## config.mk

```make
export PLATFORM = asap7
export DESIGN_NAME = ring_decoder
export DESIGN_NICKNAME = d
export VERILOG_FILES = /design/src/rtl/ring_pkg.sv /design/src/rtl/ring_onehot_enc.sv /design/src/rtl/ring_decoder.sv
export SDC_FILE = /design/constraint.sdc
export NUM_CORES = 1
export LEC_CHECK = 0
export BUFFER_PORTS_ARGS = -buffer_cell BUFx2_ASAP7_75t_R
export CAP_MARGIN = 20
export CORE_MARGIN = 1
export CORE_UTILIZATION = 38
export CORNER = BC
export CTS_BUF_LIST = BUFx4_ASAP7_75t_R BUFx8_ASAP7_75t_R BUFx16f_ASAP7_75t_R
export DETAILED_ROUTE_END_ITERATION = 8
export GPL_TIMING_DRIVEN = 0
export SETUP_SLACK_MARGIN = 15.0
export SYNTH_ARGS = -nofsm -noshare
export SYNTH_HDL_FRONTEND = slang
export SYNTH_SLANG_ARGS = --single-unit
```

## constraint.sdc

```tcl
# times in ps, capacitances in fF
create_clock -name clk -period 520 [get_ports clk]
set_clock_uncertainty 10 [all_clocks]
set_input_delay 0 -clock clk [delete_from_list [all_inputs] [get_ports clk]]
set_output_delay 0 -clock clk [all_outputs]
set_load 2 [all_outputs]
```

## src/rtl/ring_pkg.sv

```systemverilog
// ring_pkg -- shared definitions for one-hot ring-code generators and checkers.
//
// Contents:
//   RING_MAX_W      widest ring the helper functions accept
//   ring_state_t    SEARCH / LOCKED tracking state
//   ring_succ()     successor of a ring word (rotate right by one inside n bits)
//   ring_is_onehot  true when exactly one bit is set
//
// The helpers work on RING_MAX_W-bit vectors so that rings of any width up to
// RING_MAX_W can share them. Callers zero-extend their N-bit word, and bits at
// and above n must be zero.
package ring_pkg;

  localparam int unsigned RING_MAX_W = 64;

  typedef enum logic {
    SEARCH = 1'b0,
    LOCKED = 1'b1
  } ring_state_t;

  // The shift moves bit 0 out, and it is then re-inserted at bit n-1.
  // The upper bits stay zero because the input is zero above n.
  function automatic logic [RING_MAX_W-1:0] ring_succ(
    input logic [RING_MAX_W-1:0] w,
    input int unsigned           n
  );
    logic [RING_MAX_W-1:0] r;
    r        = w >> 1;
    r[n - 1] = w[0];
    return r;
  endfunction

  function automatic logic ring_is_onehot(input logic [RING_MAX_W-1:0] w);
    return ($countones(w) == 1);
  endfunction

endpackage

```

## src/rtl/ring_onehot_enc.sv

```systemverilog
// ring_onehot_enc -- combinational one-hot to step-index encoder.
//
// Ring bit N-1 maps to index 0, bit N-2 to index 1, and so on down to bit 0,
// which maps to index N-1. index_o is meaningful only while onehot_o is high.
//
// Ports:
//   ring_i    [N-1:0]   ring word
//   index_o   [IW-1:0]  step index of the set bit
//   onehot_o            exactly one bit of ring_i is set
module ring_onehot_enc
  import ring_pkg::*;
#(
  parameter int unsigned N  = 4,
  parameter int unsigned IW = $clog2(N)
) (
  input  logic [N-1:0]  ring_i,
  output logic [IW-1:0] index_o,
  output logic          onehot_o
);

  always_comb begin
    index_o = '0;
    for (int unsigned i = 0; i < N; i++) begin
      if (ring_i[i]) begin
        index_o = index_o | IW'(N - 1 - i);
      end
    end
    onehot_o = ring_is_onehot(RING_MAX_W'(ring_i));
  end

endmodule

```

## src/rtl/ring_decoder.sv

```systemverilog
// ring_decoder -- receive-side checker for one-hot ring-counter codes.
//
// Each valid sample is converted to a binary step index. The decoder checks
// that consecutive samples follow the ring order (rotate right, bit 0 wrapping
// to bit N-1), declares lock after LOCK_LEN correct steps in a row, and counts
// completed revolutions while locked.
//
// Ports:
//   clk          clock, rising edge
//   rst          asynchronous active-high reset
//   ring_in      [N-1:0] sampled ring word
//   in_valid     ring_in carries a new sample (low = stall, nothing changes)
//   index        [IW-1:0] step index of the last accepted one-hot sample
//   index_valid  pulse: index was updated by the previous cycle's sample
//   locked       level: tracking state is LOCKED
//   step_err     pulse: a one-hot sample in LOCKED was not the successor
//   code_err     pulse: a valid sample was not one-hot
//   wrap         pulse: a revolution completed (locked step into index 0)
//   rev_count    [REV_W-1:0] revolutions seen, modulo 2^REV_W
module ring_decoder
  import ring_pkg::*;
#(
  parameter int unsigned N        = 4,
  parameter int unsigned LOCK_LEN = 2,
  parameter int unsigned REV_W    = 8
) (
  input  logic                 clk,
  input  logic                 rst,
  input  logic [N-1:0]         ring_in,
  input  logic                 in_valid,
  output logic [$clog2(N)-1:0] index,
  output logic                 index_valid,
  output logic                 locked,
  output logic                 step_err,
  output logic                 code_err,
  output logic                 wrap,
  output logic [REV_W-1:0]     rev_count
);

  localparam int unsigned IW = $clog2(N);
  localparam int unsigned GW = $clog2(LOCK_LEN + 1);

  ring_state_t      state_q;
  logic [N-1:0]     ref_q;
  logic             ref_ok_q;
  logic [GW-1:0]    good_q;
  logic [IW-1:0]    index_q;
  logic             index_valid_q;
  logic             step_err_q;
  logic             code_err_q;
  logic             wrap_q;
  logic [REV_W-1:0] rev_count_q;

  logic [IW-1:0]    enc_index;
  logic             enc_onehot;
  logic             is_succ;
  logic             run_done;

  ring_onehot_enc #(
    .N  (N),
    .IW (IW)
  ) u_enc (
    .ring_i   (ring_in),
    .index_o  (enc_index),
    .onehot_o (enc_onehot)
  );

  // A repeat of ref never matches, because the rotated word differs from ref
  // whenever ref is one-hot and N >= 2.
  assign is_succ  = ref_ok_q &&
                    (RING_MAX_W'(ring_in) == ring_succ(RING_MAX_W'(ref_q), N));
  assign run_done = ((int'(good_q) + 1) == int'(LOCK_LEN));

  always_ff @(posedge clk or posedge rst) begin
    if (rst) begin
      state_q       <= SEARCH;
      ref_q         <= '0;
      ref_ok_q      <= 1'b0;
      good_q        <= '0;
      index_q       <= '0;
      index_valid_q <= 1'b0;
      step_err_q    <= 1'b0;
      code_err_q    <= 1'b0;
      wrap_q        <= 1'b0;
      rev_count_q   <= '0;
    end else begin
      index_valid_q <= 1'b0;
      step_err_q    <= 1'b0;
      code_err_q    <= 1'b0;
      wrap_q        <= 1'b0;

      if (in_valid) begin
        if (!enc_onehot) begin
          code_err_q <= 1'b1;
          ref_ok_q   <= 1'b0;
          good_q     <= '0;
          state_q    <= SEARCH;
        end else begin
          index_q       <= enc_index;
          index_valid_q <= 1'b1;
          ref_q         <= ring_in;
          ref_ok_q      <= 1'b1;

          unique case (state_q)
            SEARCH: begin
              if (is_succ) begin
                good_q <= good_q + 1'b1;
                if (run_done) begin
                  state_q <= LOCKED;
                end
              end else begin
                good_q <= '0;
              end
            end
            LOCKED: begin
              if (is_succ) begin
                // Stepping into bit N-1 (index 0) closes one revolution.
                if (ring_in[N-1]) begin
                  wrap_q      <= 1'b1;
                  rev_count_q <= rev_count_q + 1'b1;
                end
              end else begin
                step_err_q <= 1'b1;
                state_q    <= SEARCH;
                good_q     <= '0;
              end
            end
            default: state_q <= SEARCH;
          endcase
        end
      end
    end
  end

  assign index       = index_q;
  assign index_valid = index_valid_q;
  assign locked      = (state_q == LOCKED);
  assign step_err    = step_err_q;
  assign code_err    = code_err_q;
  assign wrap        = wrap_q;
  assign rev_count   = rev_count_q;

endmodule
```

==> summary.txt, run 1 <==
Die
  • Core area: around 43 sq um
  • Row cnt: 24
  • Initial Util: 0.391
  • DIE AREA: around 74 sq um
  • Die H: roughly 8.6 um
  • Die Wd: ~8.6 um
  • Boundary Pins: 22

Final layout
  • # diodes: 0
  • Area Overhead vs Synth: 32.8%
  • Total Nets Final: roughly 180
  • Ratio of cells with drive above 1 in the final layout: 0.394

Logic synthesis
  • Largest cells by area after synthesis: DFFASRHQNx1 50%, XNOR2x1 8.4%, INVx1 6.3%
  • Avg Inst Size Synth: about 0.16 sq um
  • Mapped cell area: about 17 sq um
  • Gate Count Post-Synth: roughly 110
  • Cell taking the most area after synthesis: DFFASRHQNx1
  • Post-synthesis sequential element count: 22
  • Top cell type's share of synthesized area: 0.500
  • Ys Warns: 1
  • Seq/Total Area, Yosys: 0.500
  • Post-synth cell types: 25

Clocking
  • Clock buffer depth: 2
  • Clock latency on the worst-skew pair: around 40 ps
  • Root buf cell: BUFx4
  • Post-CTS sizing: 0
  • CTS tree: done
  • H-tree Lvls: 1
  • Num CTS Buffers: 3
  • Clk pin slew, worst setup/hold paths: roughly 19 ps
  • Clock tree sinks: 22

Place
  • Port bufs: 20
  • Pre-CTS WS: 311 ps
  • DP HPWL: approximately 200 um
  • Final GP Congestion: around 0.49

STA
  • Slew @ Worst Pin: ~140 ps
  • Final min period: roughly 210 ps
  • Fmax achieved: about 4800 MHz
  • Max-slew violations: 0
  • Post-route setup slack: about 310 ps
  • RSZ-0062 raised after global routing: no
  • Endpoints failing setup: 0
  • Slew headroom: 0.575
  • Final Hold Viols: 0
  • TNS Setup: 0 ps
  • Final Cycle Share: 0.405

Critical path
  • Buf+Inv Stages, Crit Path: 1
  • Critical Path Stages: 6
  • Critical Path Fanout Max: 8
  • Crit path to: rev_count[6]$_DFFE_PP0P_
  • Largest stage delay on the critical path: 50 ps
  • Worst Reg2Reg Path Length in Cells: 6
  • CP Launch Point: ref_q[2]$_DFFE_PP0P_
  • Critical Path RT: 538 ps
  • R2R Path End: rev_count[6]$_DFFE_PP0P_
  • CP Capture Type: flip-flop
  • Cell at the slowest stage of the critical path: DFFASRHQNx1
  • Crit start category: flip-flop
  • FF-to-FF Start: ref_q[2]$_DFFE_PP0P_
  • Critical-path cell list: XNOR2x1 > OR2x2 > OR5x1 > BUFx3 > OR5x1 > XNOR2x1
  • CP top delay family: simple AND/OR/NAND/NOR gates
  • Critical path arrival: roughly 230 ps
  • R2R Setup Slk: between 300 and 400 ps
  • WS Path Type: reg -> reg

Global route
  • First-pass GRT wire length: between 400 and 500 um
  • Vias in the first global route: 1094
  • Total GRT Usage: 0.0497
  • Largest net degree at the start of global routing: 23
  • Congestion Overflow GR: 0

Routing
  • Routed wire length per instance: between 1 and 1.5 um
  • Vias/cell: 5.28
  • Final WL: 280 um
  • Final routed DRC violation total: 0
  • TritonRoute pass-1 iters: 2
  • Initial drt markers: 19
  • Final ANT Viol Nets: 0
  • Routed vias: ~1200

Power and ir drop
  • Max VDD drop: 0.00132 V
  • Pwr Density: about 5600 nW/um^2
  • P_leak: ~11 nW

Hold path
  • Worst hold path class: in -> reg

Outcome
  • Outcome: finished, final reports clean

Job
  • MaxCap Viol Count: 0
[synthesized netlist by cell type, drive strengths merged]
library cell,count
INV,24
DFFASRHQN,22
XNOR2,13
OA21,7
OR3,6
OR4,6
OR5,5
NAND2,4
AO21,3
BUF,3
AND3,2
AO31,2
AOI21,2
OR2,2
AND2,1
AND4,1
AOI22,1
NOR2,1
OAI21,1
TIEHI,1
[per-layer routing]
metal  global-route usage  routed length [um]  vias to the layer above
M7                      0                   0                        -
M6                      0                   0                        0
M5                 0.0200                   9                        0
M4                 0.0142                  17                       12
M3                  0.100                 144                       51
M2                  0.107                 108                      646
M1                      -                   -                      441
[logic make-up (layout without fill, tap and decap cells)]
| kind of cell | Yosys count | after routing | synth area share |
|---|---|---|---|
| simple gates | 28 | 28 | 0.168 |
| buf+inv | 27 | 69 | 0.0813 |
| flops | 22 | 22 | 0.500 |
| compound gates | 16 | 16 | 0.116 |
| xor+xnor | 13 | 13 | 0.132 |
| other cells | 1 | 22 | 0.00262 |
[how the worst min path moves through the flow]
stage | start | endpoint | slack (ps) | cells past startpoint
2_1_floorplan | in_valid | locked$_DFFE_PP0P_ | -15 | 1
4_1_cts | ring_in[3] | ref_q[3]$_DFFE_PP0P_ | 0.7 | 5
3_3_place_gp | in_valid | locked$_DFFE_PP0P_ | 3 | 2
3_5_place_dp | in_valid | locked$_DFFE_PP0P_ | 3 | 2
6_report | ring_in[3] | ref_q[3]$_DFFE_PP0P_ | 2 | 5
5_1_grt | ring_in[3] | ref_q[3]$_DFFE_PP0P_ | 2 | 5
[worst register-to-register path: stages, from the launching register on]
cell and delay [ps]:
DFFASRHQNx1 50, XNOR2x1 21, OR2x2 17, OR5x1 32, BUFx3 19, OR5x1 38
XNOR2x1 10
[cell usage in the layout, fill, tap and decap left out]
cell,count
OR3x4,1
AO21x1,3
OR2x2,2
INVx3,1
OR3x1,5
BUFx4,3
XNOR2x1,8
OA21x2,7
BUFx2,39
NOR2x1,1
OR4x1,2
TIEHIx1,22
OAI21x1,1
NAND2x1,4
BUFx6f,1
AND2x2,1
AOI21x1,2
AO31x2,2
BUFx3,1
OR5x1,5
AND4x1,1
OR4x2,4
DFFASRHQNx1,22
XNOR2x2,5
AOI22x1,1
AND3x1,2
INVx1,24
[flip-flops by register name, summed over array words and instances (netlist names)]
register     cells
ref_ok_q         1
ref_q            4
good_q           2
rev_count        8
step_err         1
code_err         1
index            2
index_valid      1
wrap             1
locked           1
[through the flow]
stage	std cells	instance area (sq um)	hold slack (ps)	util	total power, mW
CTS	218	22.1	0.717	0.519	0.125
finish	218	22.1	2.10	0.519	0.124
floorplan	128	17.6	-14.5	-	0.0790
detailed placement	196	20.5	2.64	0.479	0.0850
global route	218	22.1	2.11	0.519	0.129
global placement	196	20.5	2.50	0.479	0.0847
[power by group]
group | switching [mW] | internal [mW] | total (mW) | leakage [nW]
combinational | 0.0149 | 0.0190 | 0.0340 | 8.13
clock | 0.0202 | 0.0149 | 0.0352 | 0.277
sequential | 0.00389 | 0.0509 | 0.0548 | 2.41
[final cells by class]
type,count,area (sq um)
tap,48,1.40
inverter,24,1.05
multi-input combinational,57,6.94
fill,237,20.5
buffer,3,0.306
tie,22,0.962
timing repair buffer,38,2.77
sequential,22,8.34
clock inverter,1,0.0729
clock buffer,3,0.306
[what timing repair did]
action / 4_1_cts / 5_1_grt
hold buffers: 18 / 0
setup buffers: 0 / 0
endpoints found under the hold margin: 34 / 0
Note: power is estimated with default switching activity, not from simulation.
==> inputs of run 2 (changes only) <==
--- a/config.mk
+++ b/config.mk
@@ -5,6 +5,7 @@
 export SDC_FILE = /design/constraint.sdc
 export NUM_CORES = 1
 export LEC_CHECK = 0
+export ABC_AREA = 1
 export BUFFER_PORTS_ARGS = -buffer_cell BUFx2_ASAP7_75t_R
 export CAP_MARGIN = 20
 export CORE_MARGIN = 1
==> constraint.sdc (replaced) <==
# times in ps, capacitances in fF
create_clock -name clk -period 190 [get_ports clk]
set_clock_uncertainty 10 [all_clocks]
set_input_delay 0 -clock clk [delete_from_list [all_inputs] [get_ports clk]]
set_output_delay 0 -clock clk [all_outputs]
set_load 2 [all_outputs]
==> summary.txt, run 2 <==
Job
  • MaxCap Viol Count: 0 (unchanged)

Routing
  • Final ANT Viol Nets: 0 (unchanged)
  • M3 Wirelength: 180 um (+25%)
  • Routed vias: 1429 (+24%)
  • Final routed DRC violation total: 0 (unchanged)
  • Initial drt markers: 14 (-5)
  • Wl on M2: 140 um (+30%)
  • TritonRoute pass-1 iters: 2 (unchanged)
  • Routed wire length per instance: 1.28 um (about the same)
  • Vias/cell: 5.14 (-2.6%)
  • M4 WL: 19 um (+12%)
  • Final WL: 357 um (+28%)

Logic synthesis
  • Post-synth cell types: 26 (+4.0%)
  • Most numerous cell in the Yosys netlist: INVx1
  • Top cell type's share of synthesized area: 0.381 (-0.119)
  • Gate Count Post-Synth: 155 (+45%)
  • Commonest cells in the synthesized netlist: 31 x INVx1, 26 x NAND2x1, 22 x DFFASRHQNx1
  • Cell taking the most area after synthesis: DFFASRHQNx1
  • Ys flop type: DFFASRHQNx1
  • Mapped cell area: 21.9 sq um (+31%)
  • Avg Inst Size Synth: 0.141 sq um (-9.3%)
  • Post-synthesis sequential element count: 22 (unchanged)
  • Ys Warns: 1 (unchanged)
  • Seq/Total Area, Yosys: 0.381 (-0.119)
  • Fraction of registers with async set/reset: 1.00 (unchanged)
  • Largest cells by area after synthesis: DFFASRHQNx1 38%, NAND2x1 10%, XOR2x2 7.3%

Clocking
  • Clk pin slew, worst setup/hold paths: 18 ps (about the same)
  • H-tree Lvls: 1 (unchanged)
  • Num CTS Buffers: 3 (unchanged)
  • Clock latency on the worst-skew pair: 40 ps (about the same)
  • Root buf cell: BUFx4
  • CTS tree: done
  • Clock buffer depth: 2 (unchanged)
  • Clock tree sinks: 22 (unchanged)

Power and ir drop
  • Internal: 0.265 mW (+210%)
  • Max VDD drop: 0.00356 V (+170%)
  • Sw Ratio: 0.351 (+0.0364)
  • Clock Power Share: 0.288 (+0.004)
  • Register share of total power: 0.370 (-0.072)
  • Net Sw Power: 0.143 mW (+270%)
  • Gate power share: 0.342 (+0.068)
  • Pwr Density: 14400 nW/um^2 (+160%)
  • P_leak: 15.2 nW (+40%)

Die
  • Die Wd: 9.59 um (+11%)
  • Row cnt: 27 (+13%)
  • DIE AREA: 92.0 sq um (+24%)
  • Core area: 55.1 sq um (+29%)
  • Die H: 9.59 um (+11%)
  • Boundary Pins: 22 (unchanged)
  • Initial Util: 0.398 (+0.00690)

STA
  • RSZ-0062 raised after global routing: yes
  • Endpoints failing setup: 0 (unchanged)
  • TNS Setup: 0 ps (unchanged)
  • Post-route setup slack: 10.7 ps (-299 ps)
  • Final Hold Viols: 0 (unchanged)
  • Final min period: 179 ps (-31.1 ps)
  • Slew headroom: 0.559 (-0.0155)
  • Slew @ Worst Pin: 141 ps (+4.96 ps)
  • Fmax achieved: 5580 MHz (+17%)
  • Max-slew violations: 0 (unchanged)
  • Final Cycle Share: 0.944 (+0.539)

Place
  • DP HPWL: 267 um (+33%)
  • Port bufs: 18 (-10%)
  • Pre-CTS WS: 4.47 ps (-307 ps)
  • Final GP Congestion: 0.500 (+1.2%)

Hold path
  • Worst hold path class: in -> reg
  • Hold Path Stages: 5 (unchanged)
  • HP Start: ring_in[0]
  • Worst Hold End: code_err$_DFF_PP0_

Critical path
  • R2R Path End: rev_count[1]$_DFFE_PP0P_
  • Critical path arrival: 197 ps (-31 ps)
  • Critical Path Fanout Max: 5 (-3)
  • Critical Path RT: 207 ps (-330 ps)
  • Largest stage delay on the critical path: 46 ps (-4 ps)
  • CP Capture Type: flip-flop
  • Critical-path cell list: XNOR2x2 > NOR2x2 > INVx2 > NOR2x2 > NAND3x2 > NAND2x1 > NAND2x1
  • Cell at the slowest stage of the critical path: DFFASRHQNx1
  • WS Path Type: reg -> reg
  • Crit start category: flip-flop
  • FF-to-FF Start: ref_q[1]$_DFFE_PP0P_
  • R2R Setup Slk: 11 ps (-299 ps)
  • Worst Reg2Reg Path Length in Cells: 7 (+1)

Final layout
  • Commonest non-fill, non-tap cell in the layout: BUFx2
  • Most frequent cells in the layout: 35 x BUFx2, 30 x INVx1, 25 x NAND2x1
  • Ratio of cells with drive above 1 in the final layout: 0.344 (-0.0504)
  • Final core utilization: 0.516 (-0.00291)
  • # diodes: 0 (unchanged)
  • Total Nets Final: 232 (+30%)
  • Max FFs per register: 8 (unchanged)
  • Area Overhead vs Synth: 29.7%

Outcome
  • Outcome: finished, final reports clean

Global route
  • Total GRT Usage: 0.0524 (+0.00276)
  • Congestion Overflow GR: 0 (unchanged)
  • First-pass GRT wire length: 609 um (+25%)
  • Vias in the first global route: 1446 (+32%)
  • Largest net degree at the start of global routing: 23 (unchanged)
[run 2: layer usage]
layer  global-route usage  share of wire
M4                 0.0151          0.053
M2                  0.112           0.39
M6                      0              0
M7                      0              0
M5                 0.0224          0.042
M3                  0.107           0.50
[run 2: power groups by stage]
| stage | logic [mW] | clock network [mW] | registers (mW) |
|---|---|---|---|
| CTS | 0.138 | 0.120 | 0.151 |
| global placement | 0.113 | 0 | 0.155 |
| finish | 0.140 | 0.118 | 0.151 |
| floorplan | 0.0987 | 0 | 0.154 |
| detailed placement | 0.114 | 0 | 0.155 |
| global route | 0.146 | 0.123 | 0.152 |
[run 2: cell type report]
class / count / area (sq um)
fill: 301 / 26.7
multi-input combinational: 96 / 11.6
sequential: 22 / 8.34
timing repair buffer: 44 / 3.47
tap: 54 / 1.57
inverter: 32 / 1.52
tie: 22 / 0.962
clock buffer: 4 / 0.481
buffer: 4 / 0.452
[run 2: through the flow]
stage / hold WS (ps) / power, mW / cells / instance area, sq um
CTS: 0.717 / 0.409 / 277 / 28.2
global route: 1.43 / 0.421 / 278 / 28.4
finish: 0.893 / 0.408 / 278 / 28.4
floorplan: 2.08 / 0.253 / 176 / 22.8
detailed placement: 4.55 / 0.270 / 248 / 25.7
global placement: 4.42 / 0.268 / 248 / 25.7
[run 2: what timing repair did]
action,in CTS,in global routing
gates resized for setup,0,2
hold buffers,16,0
endpoints found under the hold margin,39,0
endpoints found under the setup margin,7,11
pin swaps,9,17
setup buffers,9,1
[run 2: cells by family after synthesis]
kind of cell / after synthesis / share of synthesized area
DFF: 22 / 0.381
buffers and inverters: 36 / 0.0892
xor gates and xnor gates: 15 / 0.112
AOI/OAI and AO/OA: 18 / 0.0872
and+or+nand+nor: 63 / 0.329
other: 1 / 0.00200
[run 2: how the worst max path moves through the flow]
stage / startpoint / end
final: ref_q[1]$_DFFE_PP0P_ / rev_count[1]$_DFFE_PP0P_
after CTS: ref_q[1]$_DFFE_PP0P_ / rev_count[6]$_DFFE_PP0P_
after global placement: rev_count[0]$_DFFE_PP0P_ / rev_count[7]$_DFFE_PP0P_
after floorplan: rev_count[0]$_DFFE_PP0P_ / rev_count[7]$_DFFE_PP0P_
after detailed placement: rev_count[0]$_DFFE_PP0P_ / rev_count[7]$_DFFE_PP0P_
after global routing: ref_q[2]$_DFFE_PP0P_ / rev_count[4]$_DFFE_PP0P_
[run 2: worst max-delay path, delay by kind of cell (launching register included)]
family / cells / cell delay [ps]
simple gates: 5 / 73
buf+inv: 1 / 10
flops: 1 / 46
xor+xnor: 1 / 25
==> inputs of run 3 (changes only) <==
--- a/config.mk
+++ b/config.mk
@@ -17,4 +17,6 @@
 export SETUP_SLACK_MARGIN = 15.0
 export SYNTH_ARGS = -nofsm -noshare
 export SYNTH_HDL_FRONTEND = slang
+export SYNTH_HIERARCHICAL = 1
+export SYNTH_MINIMUM_KEEP_SIZE = 0
 export SYNTH_SLANG_ARGS = --single-unit
==> summary.txt, run 3 <==
Outcome
  • Outcome: finished, final reports clean

Logic synthesis
  • Most numerous cell in the Yosys netlist: INVx1
  • Fraction of registers with async set/reset: 1.00 (unchanged)
  • Mapped cell area: 19.0 sq um (-13%)
  • Post-synth cell types: 25 (-3.8%)
  • Gate Count Post-Synth: 126 (-19%)
  • Largest cells by area after synthesis: DFFASRHQNx1 44%, NOR2x1 6.9%, XOR2x2 6.7%
  • Commonest cells in the synthesized netlist: 24 x INVx1, 22 x DFFASRHQNx1, 15 x NOR2x1
  • Xor/xnor share of the synthesized area: 0.113 (+0.000202)
  • Ys Warns: 33 (+32)
  • Top cell type's share of synthesized area: 0.438 (+0.0577)
  • Avg Inst Size Synth: 0.151 sq um (+6.8%)
  • Ys flop type: DFFASRHQNx1
  • Simple-gate share of the synthesized area: 0.240 (-0.0888)
  • Largest family of logic cells by synthesized area: simple AND/OR/NAND/NOR gates
  • Adder-cell share of the synthesized area: 0 (unchanged)
  • Compound-cell area share of the yosys netlist: 0.128 (+0.0408)
  • Cell taking the most area after synthesis: DFFASRHQNx1
  • Seq/Total Area, Yosys: 0.438 (+0.0577)
  • Post-synthesis sequential element count: 22 (unchanged)

Final layout
  • # diodes: 0 (unchanged)
  • Area Overhead vs Synth: 34.6%
  • Fillers: 283 (-6.0%)
  • Most frequent cells in the layout: 40 x BUFx2, 24 x INVx1, 22 x DFFASRHQNx1, 22 x TIEHIx1, 15 x NOR2x1
  • Total Nets Final: 209 (-9.9%)
  • Ratio of cells with drive above 1 in the final layout: 0.410 (+0.0662)
  • Final core utilization: 0.541 (+0.0247)
  • Final Instance Count excl. Fillers: 250 (-10%)
  • Max FFs per register: 8 (unchanged)
  • Commonest non-fill, non-tap cell in the layout: BUFx2
  • Design Area, Final: 25.6 sq um (-9.9%)

Routing
  • Vias/cell: 5.05 (-1.8%)
  • Final WL: 315 um (-12%)
  • Routed wire length per instance: 1.26 um (-1.9%)
  • Final ANT Viol Nets: 0 (unchanged)
  • Routed vias: 1262 (-12%)
  • Final routed DRC violation total: 0 (unchanged)
  • TritonRoute pass-1 iters: 2 (unchanged)
  • Initial drt markers: 7 (-7)

STA
  • Slew headroom: 0.566 (+0.00711)
  • Final Hold Viols: 0 (unchanged)
  • Post-route setup slack: 15.1 ps (+4.40 ps)
  • Hold WS: 3.07 ps (+2.18 ps)
  • Endpoints failing setup: 0 (unchanged)
  • Fmax achieved: 5720 MHz (+2.5%)
  • Slew @ Worst Pin: 139 ps (-2.28 ps)
  • TNS Setup: 0 ps (unchanged)
  • RSZ-0062 raised after global routing: yes
  • Max-slew violations: 0 (unchanged)
  • Final min period: 175 ps (-4.40 ps)
  • Final Cycle Share: 0.921 (-0.0232)

Clocking
  • Root buf cell: BUFx4
  • Num CTS Buffers: 3 (unchanged)
  • H-tree Lvls: 1 (unchanged)
  • Clock latency on the worst-skew pair: 39 ps (about the same)
  • Clock buffer depth: 2 (unchanged)
  • Clk pin slew, worst setup/hold paths: 18 ps (about the same)
  • Clock tree sinks: 22 (unchanged)
  • CTS tree: done

Die
  • Die Wd: 9.08 um (-5.4%)
  • Boundary Pins: 22 (unchanged)
  • Row cnt: 25 (-7.4%)
  • Core area: 47.4 sq um (-14%)
  • Initial Util: 0.402 (+0.00391)
  • Die H: 9.08 um (-5.4%)
  • DIE AREA: 82.4 sq um (-10%)

Critical path
  • Worst Reg2Reg Path Length in Cells: 7 (unchanged)
  • Critical Path RT: 206 ps (-2 ps)
  • Critical Path Fanout Max: 6 (+1)
  • Critical path arrival: 190 ps (-6 ps)
  • WS Path Type: reg -> reg
  • Crit start category: flip-flop
  • CP Capture Type: flip-flop

Power and ir drop
  • Clock Power Share: 0.247 (-0.041)
  • Sw Ratio: 0.332 (-0.0190)
  • Pwr Density: 14100 nW/um^2 (-2.1%)
  • Net Sw Power: 0.120 mW (-17%)
  • Max VDD drop: 0.00288 V (-19%)
  • P_leak: 14.3 nW (-5.8%)
  • Gate power share: 0.340 (-0.002)
  • Pwr Total: 0.360 mW (-12%)
  • Register share of total power: 0.413 (+0.043)
  • Internal: 0.241 mW (-9.2%)

Job
  • MaxCap Viol Count: 0 (unchanged)

Global route
  • Vias in the first global route: 1222 (-15%)
  • Total GRT Usage: 0.0518 (-0.000645)
  • Largest net degree at the start of global routing: 23 (unchanged)
  • First-pass GRT wire length: 529 um (-13%)
  • Congestion Overflow GR: 0 (unchanged)

Hold path
  • Worst hold path class: in -> reg
  • Hold Path Stages: 6 (+1)

Place
  • Pre-CTS WS: -1.96 ps (-6.43 ps)
  • Final GP Congestion: 0.479 (-4.0%)
  • Post-placement cell count: 218 (-12%)
  • DP HPWL: 233 um (-12%)
  • Port bufs: 21 (+3)
  • Area of placed instances: 22.9 sq um (-11%)
-- run 3: cell types whose count changed in the layout (fill, tap and decap cells not counted), sizes merged, moves of 3 or more --
| cell | change |
|---|---|
| NAND2 | -18 |
| XOR2 | -3 |
| NAND3 | -4 |
| OAI21 | +5 |
| NOR3 | -3 |
| BUF | +3 |
| INV | -6 |
-- run 3: cells by family after synthesis --
group,count (synthesis)
buffers and inverters,28
other,1
flip-flops,22
AO/OA/AOI/OAI,23
XOR/XNOR,13
AND/OR/NAND/NOR,39
-- run 3: path summary, 6_finish.rpt --
kind                       slack, ps                  endpoint                     start
min in group asynchronous          9      ref_q[2]$_DFFE_PP0P_                       rst
max in group asynchronous        142            wrap$_DFF_PP0_                       rst
max                               15  rev_count[5]$_DFFE_PP0P_      ref_q[2]$_DFFE_PP0P_
min reg2reg                       29  rev_count[4]$_DFFE_PP0P_  rev_count[4]$_DFFE_PP0P_
max reg2reg                       15  rev_count[5]$_DFFE_PP0P_      ref_q[2]$_DFFE_PP0P_
min                                3     good_q[0]$_DFFE_PP0P_                  in_valid
-- run 3: metal layers --
metal	wire length, um	track usage
M2	115	0.101
M3	165	0.110
M4	23	0.0207
M5	11	0.0200
M6	0	0
M7	0	0
-- run 3: worst max-delay path: stages, from the launching register on --
cell	delay [ps]
DFFASRHQNx1	47
XOR2x2	25
NAND3x2	14
NOR2x2	12
NAND2x2	19
BUFx12f	19
NAND2x2	7
OAI21x1	6
-- run 3: area by class of cell --
| class | instances | area [sq um] | share of cell area |
|---|---|---|---|
| sequential | 22 | 8.34 | 0.326 |
| buffer | 2 | 0.335 | 0.0131 |
| timing repair buffer | 50 | 3.83 | 0.150 |
| tap | 50 | 1.46 | 0.0569 |
| inverter | 26 | 1.17 | 0.0455 |
| multi-input combinational | 75 | 9.21 | 0.360 |
| tie | 22 | 0.962 | 0.0376 |
| clock buffer | 3 | 0.306 | 0.0120 |
-- run 3: power groups by stage --
stage | Combinational (mW) | Sequential (mW) | Clock (mW)
after global placement | 0.0904 | 0.153 | 0
after detailed placement | 0.0914 | 0.154 | 0
after floorplan | 0.0743 | 0.152 | 0
after global routing | 0.128 | 0.150 | 0.0949
after CTS | 0.114 | 0.150 | 0.0911
final | 0.123 | 0.149 | 0.0889
-- run 3: repair_timing --
item,4_1_cts,5_1_grt
resized for setup,1,2
hold endpoints to repair,36,0
hold buffers,18,0
setup buffers,7,3
cloned,1,0
pin swaps,4,4
endpoints found under the setup margin,9,7
